===== config.mk =====
export PLATFORM = ihp-sg13g2
export DESIGN_NAME = ej32_fetch
export DESIGN_NICKNAME = d
export VERILOG_FILES = /design/src/rtl/ej32_pkg.sv /design/src/rtl/ej32_oplen.sv /design/src/rtl/ej32_fetch.sv
export SDC_FILE = /design/constraint.sdc
export NUM_CORES = 1
export LEC_CHECK = 0
export BUFFER_PORTS_ARGS = -buffer_cell sg13g2_buf_2
export CAP_MARGIN = 5
export CORE_MARGIN = 35
export CORE_UTILIZATION = 40
export CTS_CLUSTER_SIZE = 5
export DETAILED_ROUTE_END_ITERATION = 8
export SYNTH_ARGS = -nofsm -noshare
export SYNTH_HDL_FRONTEND = slang
export SYNTH_HIERARCHICAL = 1
export SYNTH_SLANG_ARGS = --single-unit
export TNS_END_PERCENT = 10

===== constraint.sdc =====
create_clock -name clk -period 3.49 [get_ports clk]
set_clock_uncertainty 0.05 [all_clocks]
set_input_delay 0.5235 -clock clk [delete_from_list [all_inputs] [get_ports clk]]
set_output_delay 0.5235 -clock clk [all_outputs]
set_load 0.05 [all_outputs]

===== src/rtl/ej32_pkg.sv =====
`default_nettype none
// ============================================================================
//  Module      : ej32_pkg
//  Description : Shared eJ32 types, opcode constants and the operand-length
//                table used by the bytecode fetcher and the core decoder.
//  Revision    : 1.0 - initial release
// ============================================================================
package ej32_pkg;

    typedef logic [7:0] opcode_t;

    typedef enum logic [1:0] {
        sREQ = 2'd0,
        sOP  = 2'd1,
        sOPD = 2'd2,
        sOUT = 2'd3
    } fetch_st;

    localparam opcode_t OP_NOP            = 8'h00;
    localparam opcode_t OP_BIPUSH         = 8'h10;
    localparam opcode_t OP_SIPUSH         = 8'h11;
    localparam opcode_t OP_TABLESWITCH    = 8'haa;
    localparam opcode_t OP_LOOKUPSWITCH   = 8'hab;
    localparam opcode_t OP_JNEW           = 8'hbb;
    localparam opcode_t OP_WIDE           = 8'hc4;
    localparam opcode_t OP_MULTIANEWARRAY = 8'hc5;
    localparam opcode_t OP_IFNULL         = 8'hc6;
    localparam opcode_t OP_IFNONNULL      = 8'hc7;
    localparam opcode_t OP_DONEXT         = 8'hca;
    localparam opcode_t OP_LDI            = 8'hcb;
    localparam opcode_t OP_EXT            = 8'hcf;
    localparam opcode_t OP_GET            = 8'hd0;
    localparam opcode_t OP_PUT            = 8'hd1;
    localparam opcode_t OP_FIRST_BAD      = 8'hd2;

    // Opcodes the fetcher cannot size: variable-length switches, wide, and
    // everything above the last eJ32 extension opcode.
    function automatic logic opd_err(input opcode_t op);
        return (op inside {OP_TABLESWITCH, OP_LOOKUPSWITCH, OP_WIDE}) ||
               (op >= OP_FIRST_BAD);
    endfunction

    // Number of operand bytes following the opcode byte.
    function automatic logic [2:0] opd_len(input opcode_t op);
        logic [2:0] len;
        len = 3'd0;
        if (op inside {OP_BIPUSH, 8'h12, [8'h15:8'h19], [8'h36:8'h3a], 8'ha9,
                       8'hbc, OP_EXT, OP_GET, OP_PUT}) begin
            len = 3'd1;
        end else if (op inside {OP_SIPUSH, 8'h13, 8'h14, 8'h84, [8'h99:8'ha8],
                                [8'hb2:8'hb8], OP_JNEW, 8'hbd, 8'hc0, 8'hc1,
                                OP_IFNULL, OP_IFNONNULL, OP_DONEXT}) begin
            len = 3'd2;
        end else if (op == OP_MULTIANEWARRAY) begin
            len = 3'd3;
        end else if (op inside {8'hb9, 8'hba, 8'hc8, 8'hc9, OP_LDI}) begin
            len = 3'd4;
        end
        return len;
    endfunction

    // Opcodes whose 16-bit operand is a signed value or branch offset.
    function automatic logic opd_sext16(input opcode_t op);
        return op inside {OP_SIPUSH, [8'h99:8'ha8], OP_IFNULL, OP_IFNONNULL, OP_DONEXT};
    endfunction

endpackage
`default_nettype wire


===== src/rtl/ej32_oplen.sv =====
`default_nettype none
// ============================================================================
//  Module      : ej32_oplen
//  Description : Combinational opcode classifier: operand length, extension
//                class and unsupported-opcode flag.
//  Revision    : 1.0 - initial release
// ============================================================================
module ej32_oplen
    import ej32_pkg::*;
(
    input  logic [7:0] i_op,
    output logic [2:0] o_len,
    output logic       o_sext8,
    output logic       o_sext16,
    output logic       o_err
);

    // Unsupported opcodes carry no operand and no extension.
    always_comb begin
        o_err    = opd_err(i_op);
        o_len    = o_err ? 3'd0 : opd_len(i_op);
        o_sext8  = !o_err && (i_op == OP_BIPUSH);
        o_sext16 = !o_err && opd_sext16(i_op);
    end

endmodule
`default_nettype wire


===== src/rtl/ej32_fetch.sv =====
`default_nettype none
// ============================================================================
//  Module      : ej32_fetch
//  Description : Bytecode fetcher. Reads opcode and big-endian operand bytes
//                from program memory and presents one packed instruction to
//                the core; the core may redirect it at any time.
//  Revision    : 1.0 - initial release
// ============================================================================
module ej32_fetch
    import ej32_pkg::*;
#(
    parameter logic [16:0] RST_PC = 17'h0
) (
    input  logic        clk,
    input  logic        rst,
    output logic [16:0] mem_a,
    output logic        mem_rd,
    input  logic [7:0]  mem_d,
    input  logic        jmp_en,
    input  logic [16:0] jmp_a,
    input  logic        op_rdy,
    output logic        op_v,
    output logic [7:0]  op,
    output logic [31:0] opd,
    output logic [16:0] op_pc,
    output logic        op_err
);

    fetch_st     state_q, state_d;
    logic [16:0] pc_q, pc_d;
    logic [2:0]  cnt_q, cnt_d;
    opcode_t     op_q, op_d;
    logic [31:0] opd_q, opd_d;
    logic [16:0] op_pc_q, op_pc_d;
    logic        op_err_q, op_err_d;

    opcode_t     ol_op;
    logic [2:0]  ol_len;
    logic        ol_sext8, ol_sext16, ol_err;
    logic [31:0] opd_shift, opd_final;

    // The classifier sees the fresh opcode byte in sOP, the latched one after.
    assign ol_op = (state_q == sOP) ? mem_d : op_q;

    ej32_oplen u_oplen (
        .i_op     (ol_op),
        .o_len    (ol_len),
        .o_sext8  (ol_sext8),
        .o_sext16 (ol_sext16),
        .o_err    (ol_err)
    );

    // Shift in the arriving operand byte and extend it if it is the last one.
    always_comb begin
        opd_shift = {opd_q[23:0], mem_d};
        opd_final = opd_shift;
        if (ol_sext8) begin
            opd_final = {{24{opd_shift[7]}}, opd_shift[7:0]};
        end else if (ol_sext16) begin
            opd_final = {{16{opd_shift[15]}}, opd_shift[15:0]};
        end
    end

    // Fetch sequencing; a redirect overrides whatever the FSM was doing.
    always_comb begin
        state_d  = state_q;
        pc_d     = pc_q;
        cnt_d    = cnt_q;
        op_d     = op_q;
        opd_d    = opd_q;
        op_pc_d  = op_pc_q;
        op_err_d = op_err_q;
        mem_rd   = 1'b0;
        if (rst) begin
            mem_rd = 1'b0;
        end else if (jmp_en) begin
            pc_d    = jmp_a;
            cnt_d   = 3'd0;
            state_d = sREQ;
        end else begin
            case (state_q)
                sREQ: begin
                    mem_rd  = 1'b1;
                    pc_d    = pc_q + 17'd1;
                    state_d = sOP;
                end
                sOP: begin
                    op_d     = mem_d;
                    op_pc_d  = pc_q - 17'd1;
                    opd_d    = 32'd0;
                    op_err_d = ol_err;
                    cnt_d    = ol_len;
                    if (ol_len == 3'd0) begin
                        state_d = sOUT;
                    end else begin
                        mem_rd  = 1'b1;
                        pc_d    = pc_q + 17'd1;
                        state_d = sOPD;
                    end
                end
                sOPD: begin
                    cnt_d = cnt_q - 3'd1;
                    if (cnt_q > 3'd1) begin
                        opd_d  = opd_shift;
                        mem_rd = 1'b1;
                        pc_d   = pc_q + 17'd1;
                    end else begin
                        opd_d   = opd_final;
                        state_d = sOUT;
                    end
                end
                sOUT: begin
                    if (op_rdy) begin
                        state_d = sREQ;
                    end
                end
                default: state_d = sREQ;
            endcase
        end
    end

    // State and output registers with synchronous reset.
    always_ff @(posedge clk) begin
        if (rst) begin
            state_q  <= sREQ;
            pc_q     <= RST_PC;
            cnt_q    <= 3'd0;
            op_q     <= OP_NOP;
            opd_q    <= 32'd0;
            op_pc_q  <= 17'd0;
            op_err_q <= 1'b0;
        end else begin
            state_q  <= state_d;
            pc_q     <= pc_d;
            cnt_q    <= cnt_d;
            op_q     <= op_d;
            opd_q    <= opd_d;
            op_pc_q  <= op_pc_d;
            op_err_q <= op_err_d;
        end
    end

    assign mem_a  = pc_q;
    assign op_v   = (state_q == sOUT);
    assign op     = op_q;
    assign opd    = opd_q;
    assign op_pc  = op_pc_q;
    assign op_err = op_err_q;

endmodule
`default_nettype wire

==> impl_metrics.yaml, run 1 <==
yosys:
  synth_cells: 547
  synth_seq_area_share: 0.446
  synth.distinct_cells: 41
  ys.flop_type: "dfrbpq_1"
  synth_area_leader_cell: "dfrbpq_1"
  synth_area_sq_um: 8790
  avgSynthCellArea_sq_um: 16.1
  yosys_warnings: 4
  ys_ff_latch: 80
  synth.area.top_cells: "dfrbpq_1 45%, a21oi_1 5.7%, o21ai_1 5.1%, nand2_1 4.5%, xnor2_1 3.8%"
  synth.top_cell.area_share: 0.446
power_and_ir_drop:
  internal-power_mw: 2.07
  p_leak_nw: 711
  clockPowerShare: 0.380
  power_mw: 2.60
  pwr-share-seq: 0.507
  comb_power_share: 0.112
  switchingPower_mw: 0.523
  powerDensity_nw_per_um2: 244
  p_sw_frac: 0.201
  vdd_drop_max_mv: 2.25
hold_path:
  hold_start: "op_err$_SDFFE_PP0P_"
  whs_path_depth: 2
  hold_path.class: "reg -> reg"
  worstHoldEndpoint: "op_err$_SDFFE_PP0P_"
grt:
  busiest_layer: "Metal2"
  grt_max_degree: 17
  gr-total-overflow: 0
  groute.usage.overall: 0.0568
  grt_util_metal4: 0
  antenna_found_initial: 0
  use_metal3: 0.0925
  use_metal2: 0.139
  grt_pass1_wl_um: 30900
  first_global_vias: 4356
floorplanning:
  die_area_sq_um: 47600
  ioPinCount: 106
  start_util: 0.414
  rows: 38
  die_h_um: 218
  taps: 0
  fp.dieW_um: 218
  coreArea_sq_um: 21200
critical_path:
  r2r_slack_ns: 0.84
  crit_type: "reg -> out"
  crit_cells: 13
  crit_slowest_cell: "nor3_1"
  critPathRequiredTime_ns: 2.92
  path_buf_inv: 4
  reg2reg_from: "state_q[1]$_SDFFE_PP0P_"
  worst-path-max-fanout: 8
  cp_data_arrival_time_ns: 2.56
  path_delay_family: "simple AND/OR/NAND/NOR gates"
  r2r_cells: 14
  r2r_end: "mem_a[14]$_SDFFE_PP0P_"
  cpPeakStageDelay_ns: 0.28
  worstSetupEndpointType: "output port"
  path_cells: "nor2b_2 > buf_1 > mux2_1 > buf_1 > inv_1 > and4_1 > o21ai_1 > nand4_1 > nor3_1 > and2_1 > nand2b_1 > nor2_1 > buf_2"
  cp_common_cell: "buf_1"
  startpoint_type: "flip-flop"
run_status:
  violations: "fanout limit"
  status: "finished, violations left"
timing:
  slew_viol_final: 0
  drv_fanout: 1
  period_share: 0.897
  setup_violations: 0
  clock.fmax_mhz: 319
  relSlewSlack: 0.821
  fin_setup_tns_ns: 0
  finalHoldViolCount: 0
  rsz0062_at_grt: "false"
  period_needed_ns: 3.13
  layout_setup_ws_ns: 0.360
  tightest_slew_ns: 0.450
routing:
  route.detailed.drc: 0
  vias: 4345
  antenna_left: 0
  drt_iter0_drc: 259
  avgRoutedWirePerCell_um: 27.8
  drt_pass1_iterations: 4
  viasPerCell: 5.85
  drt_wl_total_um: 20600
placement:
  hpwl_um: 16800
  dp_slack_ns: 0.569
  gp_congestion: 0.549
  numPortBuffers: 105
cts:
  cts_root_buf: "buf_8"
  clkSinkCount: 80
  ctsHoldBuffers: 0
  cts_tree: "built"
  clk_latency_ns: 0.30
  clk_pin_slew_worst_paths_ns: 0.03
  ctsLongestPathBuffers: 2
  cts_buffers: 17
  htreeDepth: 4
  cts_setup_buffers: 0
cells_and_area:
  area_delta_synth_final_pct: 21.1
  nNetsFinal: 774
  utilization: 0.501
  antennaDiodeCount: 0
  drive_gt1_frac: 0.184
job:
  cap_violations: 0
cell families after synthesis:
family	after synthesis	synth area share
buffers and inverters	81	0.106
DFF	80	0.446
AOI/OAI and AO/OA	151	0.175
other	1	0.000825
xor gates and xnor gates	32	0.0528
muxes	11	0.0227
and+or+nand+nor	191	0.196
per-stage QoR:
stage	area, sq um	hold WS [ns]	instances
after floorplan	9370	0.313	626
after global placement	9900	0.242	726
after detailed placement	9900	0.247	726
after CTS	10600	0.239	743
after global routing	10600	0.262	743
final	10600	0.251	743
worst max path at each step:
stage | from | to | slack, ns
detailed placement | state_q[1]$_SDFFE_PP0P_ | mem_rd | 0.57
global placement | state_q[1]$_SDFFE_PP0P_ | mem_rd | 0.72
finish | state_q[1]$_SDFFE_PP0P_ | mem_rd | 0.36
global route | state_q[1]$_SDFFE_PP0P_ | mem_rd | 0.14
floorplan | state_q[0]$_SDFFE_PP0P_ | mem_rd | 1.06
CTS | state_q[1]$_SDFFE_PP0P_ | mem_rd | 0.22
timing repair:
action / CTS / global route
setup endpoints to repair: 0 / 1
hold endpoints to repair: 0 / 0
gates resized for setup: 0 / 1
synthesized netlist by cell type (4+ instances only):
cell and count:
a21o_1 10, a21oi_1 55, a221oi_1 17, a22oi_1 18
and3_1 5, and4_1 4, buf_1 21, buf_2 9
buf_4 9, buf_8 14, dfrbpq_1 80, inv_1 25
mux2_1 11, nand2_1 55, nand2b_1 10, nand3_1 10
nand4_1 7, nor2_1 41, nor2b_1 15, nor3_1 12
nor4_1 9, o21ai_1 49, xnor2_1 23, xor2_1 9
registers in the layout (all words and copies together) (netlist names):
| name | count |
|---|---|
| mem_a | 17 |
| opd | 32 |
| state_q | 2 |
| op_pc | 17 |
| op | 8 |
| cnt_q | 3 |
| op_err | 1 |
cell usage in the layout, fill, tap and decap left out, types with 2 or more instances in the layout:
cell and count:
buf_2 105, dfrbpq_1 80, tiehi 80, nand2_1 55
a21oi_1 55, buf_1 50, o21ai_1 49, nor2_1 41
inv_1 25, xnor2_1 23, a22oi_1 18, a221oi_1 17
buf_16 16, nor2b_1 14, nor3_1 12, mux2_1 11
nand2b_1 10, a21o_1 10, nand3_1 10, xor2_1 9
nor4_1 9, nand4_1 7, and3_1 5, and4_1 4
and2_1 3, nor4_2 3, or2_1 3, or3_1 3
nor2b_2 2, nor2_2 2, or4_1 2, a21oi_2 2
per-layer routing:
layer	vias up	routed length (um)
Metal1	2278	-
Metal2	1953	10700
Metal3	112	9360
Metal4	2	555
Metal5	-	2
power by group through the flow:
| stage | clock, mW | combinational, mW | sequential [mW] |
|---|---|---|---|
| final | 0.988 | 0.291 | 1.32 |
| after global routing | 1.04 | 0.318 | 1.32 |
| after CTS | 1.01 | 0.293 | 1.32 |
| after detailed placement | 0 | 0.292 | 1.33 |
| after global placement | 0 | 0.287 | 1.33 |
| after floorplan | 0 | 0.179 | 1.38 |
area by class of cell:
type	instances	area, sq um
clock buffers	17	749
tie cells	80	581
fillers	1271	10600
repair buffers	155	1320
flip-flops and latches	80	3920
inverters	26	147
multi-input cells	385	3940
worst register-to-register path, stage by stage (launching register included):
cell	delay [ns]
dfrbpq_1	0.22
nor2b_2	0.17
buf_1	0.19
mux2_1	0.19
buf_1	0.16
nor2b_1	0.22
a22oi_1	0.12
nor4_1	0.14
or4_1	0.16
nor3_1	0.09
a21o_1	0.16
buf_1	0.15
nor4_1	0.25
xnor2_1	0.15
a21oi_1	0.08
Note: power is estimated with default switching activity, not from simulation.
==> run 2: changes to the inputs <==
ABC_AREA = 1   (was default)
SLEW_MARGIN = 20   (was default)
==> run 2 against run 1 <==
  * The run still ends with fanout limit unresolved
  * Sequential power hardly changed
  * Critical path type unchanged
  * Critical endpoint unchanged
  * Synthesized cell count is 14% higher
  * Highest routed layer unchanged
  * Power is 1.2% higher
  * Cell count is 13% higher
  * Non-clock buffer count is 1 higher
  * Final area is 3.1% higher
  * Fmax is 0.58% higher
==> impl_metrics.yaml, run 2 <==
run_status:
  status: "finished, violations left"
  violations: "fanout limit"
cts:
  clkSinkCount: 80
  ctsLongestPathBuffers: 2
  cts_root_buf: "buf_8"
  cts_resized: 0
  ctsHoldBuffers: 0
  htreeDepth: 4
  cts_buffers: 17
  clk_pin_slew_worst_paths_ns: 0.03
  cts_setup_buffers: 0
  clk_latency_ns: 0.30
  cts_tree: "built"
grt:
  grt_max_degree: 17
  gr-total-overflow: 0
  antenna_found_initial: 0
  grt_pass1_wl_um: 33800
  first_global_vias: 4829
  groute.usage.overall: 0.0628
routing:
  vias: 4899
  antenna_left: 0
  drt_wl_total_um: 22400
  drt_pass1_iterations: 5
  drt_iter0_drc: 288
  route.detailed.drc: 0
  viasPerCell: 5.86
  metal4_length_um: 771
  top_layer: "Metal5"
  wl_metal2_um: 12000
  metal3_length_um: 9540
  avgRoutedWirePerCell_um: 26.7
placement:
  placed_cell_area_sq_um: 10200
  gp_congestion: 0.545
  dp_slack_ns: 0.725
  dp_cells: 819
  numPortBuffers: 105
  hpwl_um: 18500
timing:
  slew_viol_final: 0
  tightest_slew_ns: 0.452
  rsz0062_at_grt: "false"
  layout_setup_ws_ns: 0.378
  fin_setup_tns_ns: 0
  hold_slack_ns: 0.237
  drv_fanout: 1
  setup_violations: 0
  finalHoldViolCount: 0
  period_needed_ns: 3.11
  clock.fmax_mhz: 321
  relSlewSlack: 0.820
  period_share: 0.892
power_and_ir_drop:
  p_leak_nw: 680
  power_mw: 2.63
  vdd_drop_max_mv: 3.01
  powerDensity_nw_per_um2: 239
yosys:
  synth.distinct_cells: 27
  yosys_warnings: 4
  ys_ff_latch: 80
  synth_comb_area_leader: "simple AND/OR/NAND/NOR gates"
  muxShareOfSynthArea: 0
  synth_area_leader_cell: "dfrbpq_1"
  yosys.area_share.simple: 0.234
  synth_area_sq_um: 8620
  synth_seq_area_share: 0.455
  avgSynthCellArea_sq_um: 13.9
  synth_compound_area_frac: 0.222
  synthMostInstantiatedCell: "nand2_1"
  synth-xor-area-share: 0.0168
  synthTopCellsByCount: "86 x nand2_1, 80 x dfrbpq_1, 78 x o21ai_1"
  synth.top_cell.area_share: 0.455
  synth_cells: 621
  synth.area.top_cells: "dfrbpq_1 45%, o21ai_1 8.2%, a21oi_1 7.8%, nand2_1 7.2%, nor2_1 4.0%"
  ys.flop_type: "dfrbpq_1"
cells_and_area:
  largest_register_ffs: 32
  antennaDiodeCount: 0
  utilization: 0.522
  finalNonFillerCells: 836
  final_common_cell: "buf_2"
  drive_gt1_frac: 0.178
  nNetsFinal: 867
  final_cell_mix: "105 x buf_2, 86 x nand2_1, 80 x dfrbpq_1, 80 x tiehi, 78 x o21ai_1"
  stdcell_area_sq_um: 11000
  area_delta_synth_final_pct: 27.4
critical_path:
  r2r_slack_ns: 0.73
  worst-path-max-fanout: 8
  startpoint_type: "flip-flop"
  crit_slowest_cell: "nor2_1"
  critPathRequiredTime_ns: 2.92
  cp_data_arrival_time_ns: 2.54
  crit_type: "reg -> out"
  worstSetupEndpointType: "output port"
  path_cells: "inv_1 > nor2_1 > buf_1 > nand2_1 > o21ai_1 > buf_1 > inv_2 > nand2_1 > nor2_1 > a21oi_1 > a21oi_1 > nor2_1 > nand2_2 > nor3_1 > a22oi_1 > inv_1 > nor2_1 > buf_2"
  cp_common_cell: "nor2_1"
  cpPeakStageDelay_ns: 0.22
floorplanning:
  die_h_um: 217
  coreArea_sq_um: 21000
  ioPinCount: 106
  die_area_sq_um: 47000
  taps: 0
  fp.dieW_um: 217
  rows: 38
  start_util: 0.410
job:
  cap_violations: 0
hold_path:
  hold_path.class: "reg -> reg"
run 2: cell types whose count changed after synthesis, moves of 14 or more:
cell	before	now
o21ai_1	49	78
a21oi_1	55	74
xnor2_1	23	9
inv_1	25	53
buf_1	21	36
nand3_1	10	24
nand2_1	55	86
run 2: metal layers:
layer / up-vias / GRT usage
Metal5: - / 0
Metal4: 10 / 0.000544
Metal1: 2536 / -
Metal2: 2192 / 0.161
Metal3: 161 / 0.0965
run 2: logic make-up after synthesis:
kind of cell | count (synthesis)
simple gates | 239
compound gates | 195
buf+inv | 96
flops | 80
xor+xnor | 10
other cells | 1
run 2: where the power goes:
| group | internal, mW | switching, mW |
|---|---|---|
| clock network | 0.686 | 0.303 |
| registers | 1.30 | 0.0253 |
| logic | 0.0935 | 0.223 |
run 2: area by class of cell:
| cell class | count | area, sq um |
|---|---|---|
| Tie cell | 80 | 581 |
| Sequential cell | 80 | 3920 |
| Clock buffer | 17 | 749 |
| Inverter | 59 | 332 |
| Timing Repair Buffer | 156 | 1320 |
| Fill cell | 1248 | 10100 |
| Multi-Input combinational cell | 444 | 4080 |
run 2: critical path: cells and delay by family, from the launching register on:
| family | cells | cell delay [ns] |
|---|---|---|
| and+or+nand+nor | 8 | 0.87 |
| buffers and inverters | 6 | 0.79 |
| AOI/OAI and AO/OA | 4 | 0.40 |
| DFF | 1 | 0.19 |
run 2: worst paths after layout:
check,cells past startpoint,start,to
worst max-delay path,18,state_q[0]$_SDFFE_PP0P_,mem_rd
worst min-delay path,2,op_err$_SDFFE_PP0P_,op_err$_SDFFE_PP0P_
worst max register to register,19,state_q[0]$_SDFFE_PP0P_,mem_a[5]$_SDFFE_PP0P_
worst min register to register,2,op_err$_SDFFE_PP0P_,op_err$_SDFFE_PP0P_
==> run 3: changes to the inputs <==
--- a/config.mk
+++ b/config.mk
@@ -10,3 +10,3 @@
 export CAP_MARGIN = 5
-export CORE_MARGIN = 35
+export CORE_MARGIN = 20
 export CORE_UTILIZATION = 40
==> constraint.sdc (replaced) <==
create_clock -name clk -period 3.7 [get_ports clk]
set_clock_uncertainty 0.05 [all_clocks]
set_input_delay 0.37 -clock clk [delete_from_list [all_inputs] [get_ports clk]]
set_output_delay 0.37 -clock clk [all_outputs]
set_load 0.05 [all_outputs]
==> run 3 against run 2 <==
  * The flow still finishes with violations (fanout limit)
  * Routed wire length down 6.6%
  * Die area down 26%
  * Flip-flop and latch count unchanged
  * Critical endpoint unchanged
==> impl_metrics.yaml, run 3 (synthesis results as in run 2) <==
cells_and_area:
  drive_gt1_frac: 0.179
  largest_register_ffs: 32
  utilization: 0.521
  final_cell_mix: "105 x buf_2, 86 x nand2_1, 80 x dfrbpq_1, 80 x tiehi, 78 x o21ai_1"
  final_common_cell: "buf_2"
  fillers: 1261
  finalNonFillerCells: 834
  nNetsFinal: 865
  antennaDiodeCount: 0
  area_delta_synth_final_pct: 27.2
grt:
  groute.usage.overall: 0.0812
  grt_pass1_wl_um: 31900
  gr-total-overflow: 0
  first_global_vias: 4854
  antenna_found_initial: 0
  grt_max_degree: 17
routing:
  route.detailed.drc: 0
  antenna_left: 0
  viasPerCell: 6.02
  drt_wl_total_um: 20900
  vias: 5017
  drt_iter0_drc: 292
  drt_pass1_iterations: 4
  avgRoutedWirePerCell_um: 25.0
floorplanning:
  die_area_sq_um: 34900
  ioPinCount: 106
  taps: 0
  fp.dieW_um: 187
  rows: 38
  die_h_um: 187
  coreArea_sq_um: 21000
  start_util: 0.410
hold_path:
  hold_start: "op_pc[0]$_SDFFE_PP0P_"
  hold_path.class: "reg -> reg"
  worstHoldEndpoint: "op_pc[0]$_SDFFE_PP0P_"
  whs_path_depth: 2
power_and_ir_drop:
  p_leak_nw: 682
  vdd_drop_max_mv: 4.56
  clockPowerShare: 0.375
  comb_power_share: 0.121
  switchingPower_mw: 0.517
  p_sw_frac: 0.209
  internal-power_mw: 1.96
  power_mw: 2.48
  pwr-share-seq: 0.504
  powerDensity_nw_per_um2: 226
cts:
  ctsLongestPathBuffers: 2
  htreeDepth: 4
  cts_buffers: 17
  ctsHoldBuffers: 0
  cts_setup_buffers: 0
  clk_latency_ns: 0.30
  cts_tree: "built"
  clkSinkCount: 80
  cts_resized: 0
  clk_pin_slew_worst_paths_ns: 0.03
  cts_root_buf: "buf_8"
critical_path:
  r2r_end: "mem_a[16]$_SDFFE_PP0P_"
  path_delay_family: "simple AND/OR/NAND/NOR gates"
  startpoint_type: "flip-flop"
  worstSetupEndpointType: "output port"
  critPathRequiredTime_ns: 3.28
  path_cells: "inv_1 > nor2_1 > buf_1 > buf_1 > o21ai_1 > nand2_1 > nor2b_1 > nand2_1 > nor2b_2 > nand2_2 > nor3_1 > a22oi_1 > inv_1 > nor2_1 > buf_2"
  reg2reg_from: "state_q[0]$_SDFFE_PP0P_"
  crit_type: "reg -> out"
  cp_data_arrival_time_ns: 2.71
  path_buf_inv: 5
  crit_slowest_cell: "o21ai_1"
  cpPeakStageDelay_ns: 0.33
  worst-path-max-fanout: 8
  r2r_slack_ns: 1.00
  r2r_cells: 21
timing:
  drv_fanout: 1
  clock.fmax_mhz: 319
  finalHoldViolCount: 0
  slew_viol_final: 0
  rsz0062_at_grt: "false"
  fin_setup_tns_ns: 0
  setup_violations: 0
  period_needed_ns: 3.13
  period_share: 0.847
  relSlewSlack: 0.847
  tightest_slew_ns: 0.385
  layout_setup_ws_ns: 0.566
placement:
  hpwl_um: 16700
  dp_slack_ns: 0.998
  dp_cells: 817
  gp_congestion: 0.543
  numPortBuffers: 105
run_status:
  status: "finished, violations left"
  violations: "fanout limit"
job:
  cap_violations: 0
## run 3: layout make-up
| class | instances | area (sq um) | area share |
|---|---|---|---|
| Multi-Input combinational cell | 444 | 4080 | 0.372 |
| Sequential cell | 80 | 3920 | 0.357 |
| Timing Repair Buffer | 154 | 1310 | 0.119 |
| Clock buffer | 17 | 749 | 0.0683 |
| Tie cell | 80 | 581 | 0.0530 |
| Inverter | 59 | 332 | 0.0303 |
## run 3: metal layers
layer	track usage	wire [um]	vias to the layer above
Metal1	-	-	2534
Metal3	0.119	8740	170
Metal2	0.213	11200	2309
Metal4	0.00326	964	4
Metal5	0	4	-
## run 3: power by group through the flow
stage               logic [mW]  clock network, mW  registers, mW
global placement         0.291                  0           1.26
detailed placement       0.296                  0           1.26
finish                   0.299              0.929           1.25
CTS                      0.298              0.947           1.25
floorplan                0.147                  0           1.31
global route             0.326              0.980           1.25
## run 3: worst min-delay path: cells and delay by family (launching register included)
kind            cells  cell delay [ns]
buf+inv             1             0.03
flops               1             0.17
compound gates      1             0.05
## run 3: worst max path at each step
stage,startpoint,to,slack (ns),cells after the start
4_1_cts,state_q[0]$_SDFFE_PP0P_,mem_rd,0.63,15
5_1_grt,state_q[0]$_SDFFE_PP0P_,mem_rd,0.33,19
6_report,state_q[0]$_SDFFE_PP0P_,mem_rd,0.57,15
2_1_floorplan,state_q[0]$_SDFFE_PP0P_,mem_rd,1.39,17
3_3_place_gp,state_q[0]$_SDFFE_PP0P_,mem_rd,1.09,17
3_5_place_dp,state_q[0]$_SDFFE_PP0P_,mem_rd,1.0,19
## run 3: stage by stage
step / cell area (sq um) / hold WS [ns]
3_3_place_gp: 10200 / 0.227
6_report: 11000 / 0.234
4_1_cts: 11000 / 0.224
2_1_floorplan: 9190 / 0.254
5_1_grt: 11000 / 0.232
3_5_place_dp: 10200 / 0.228
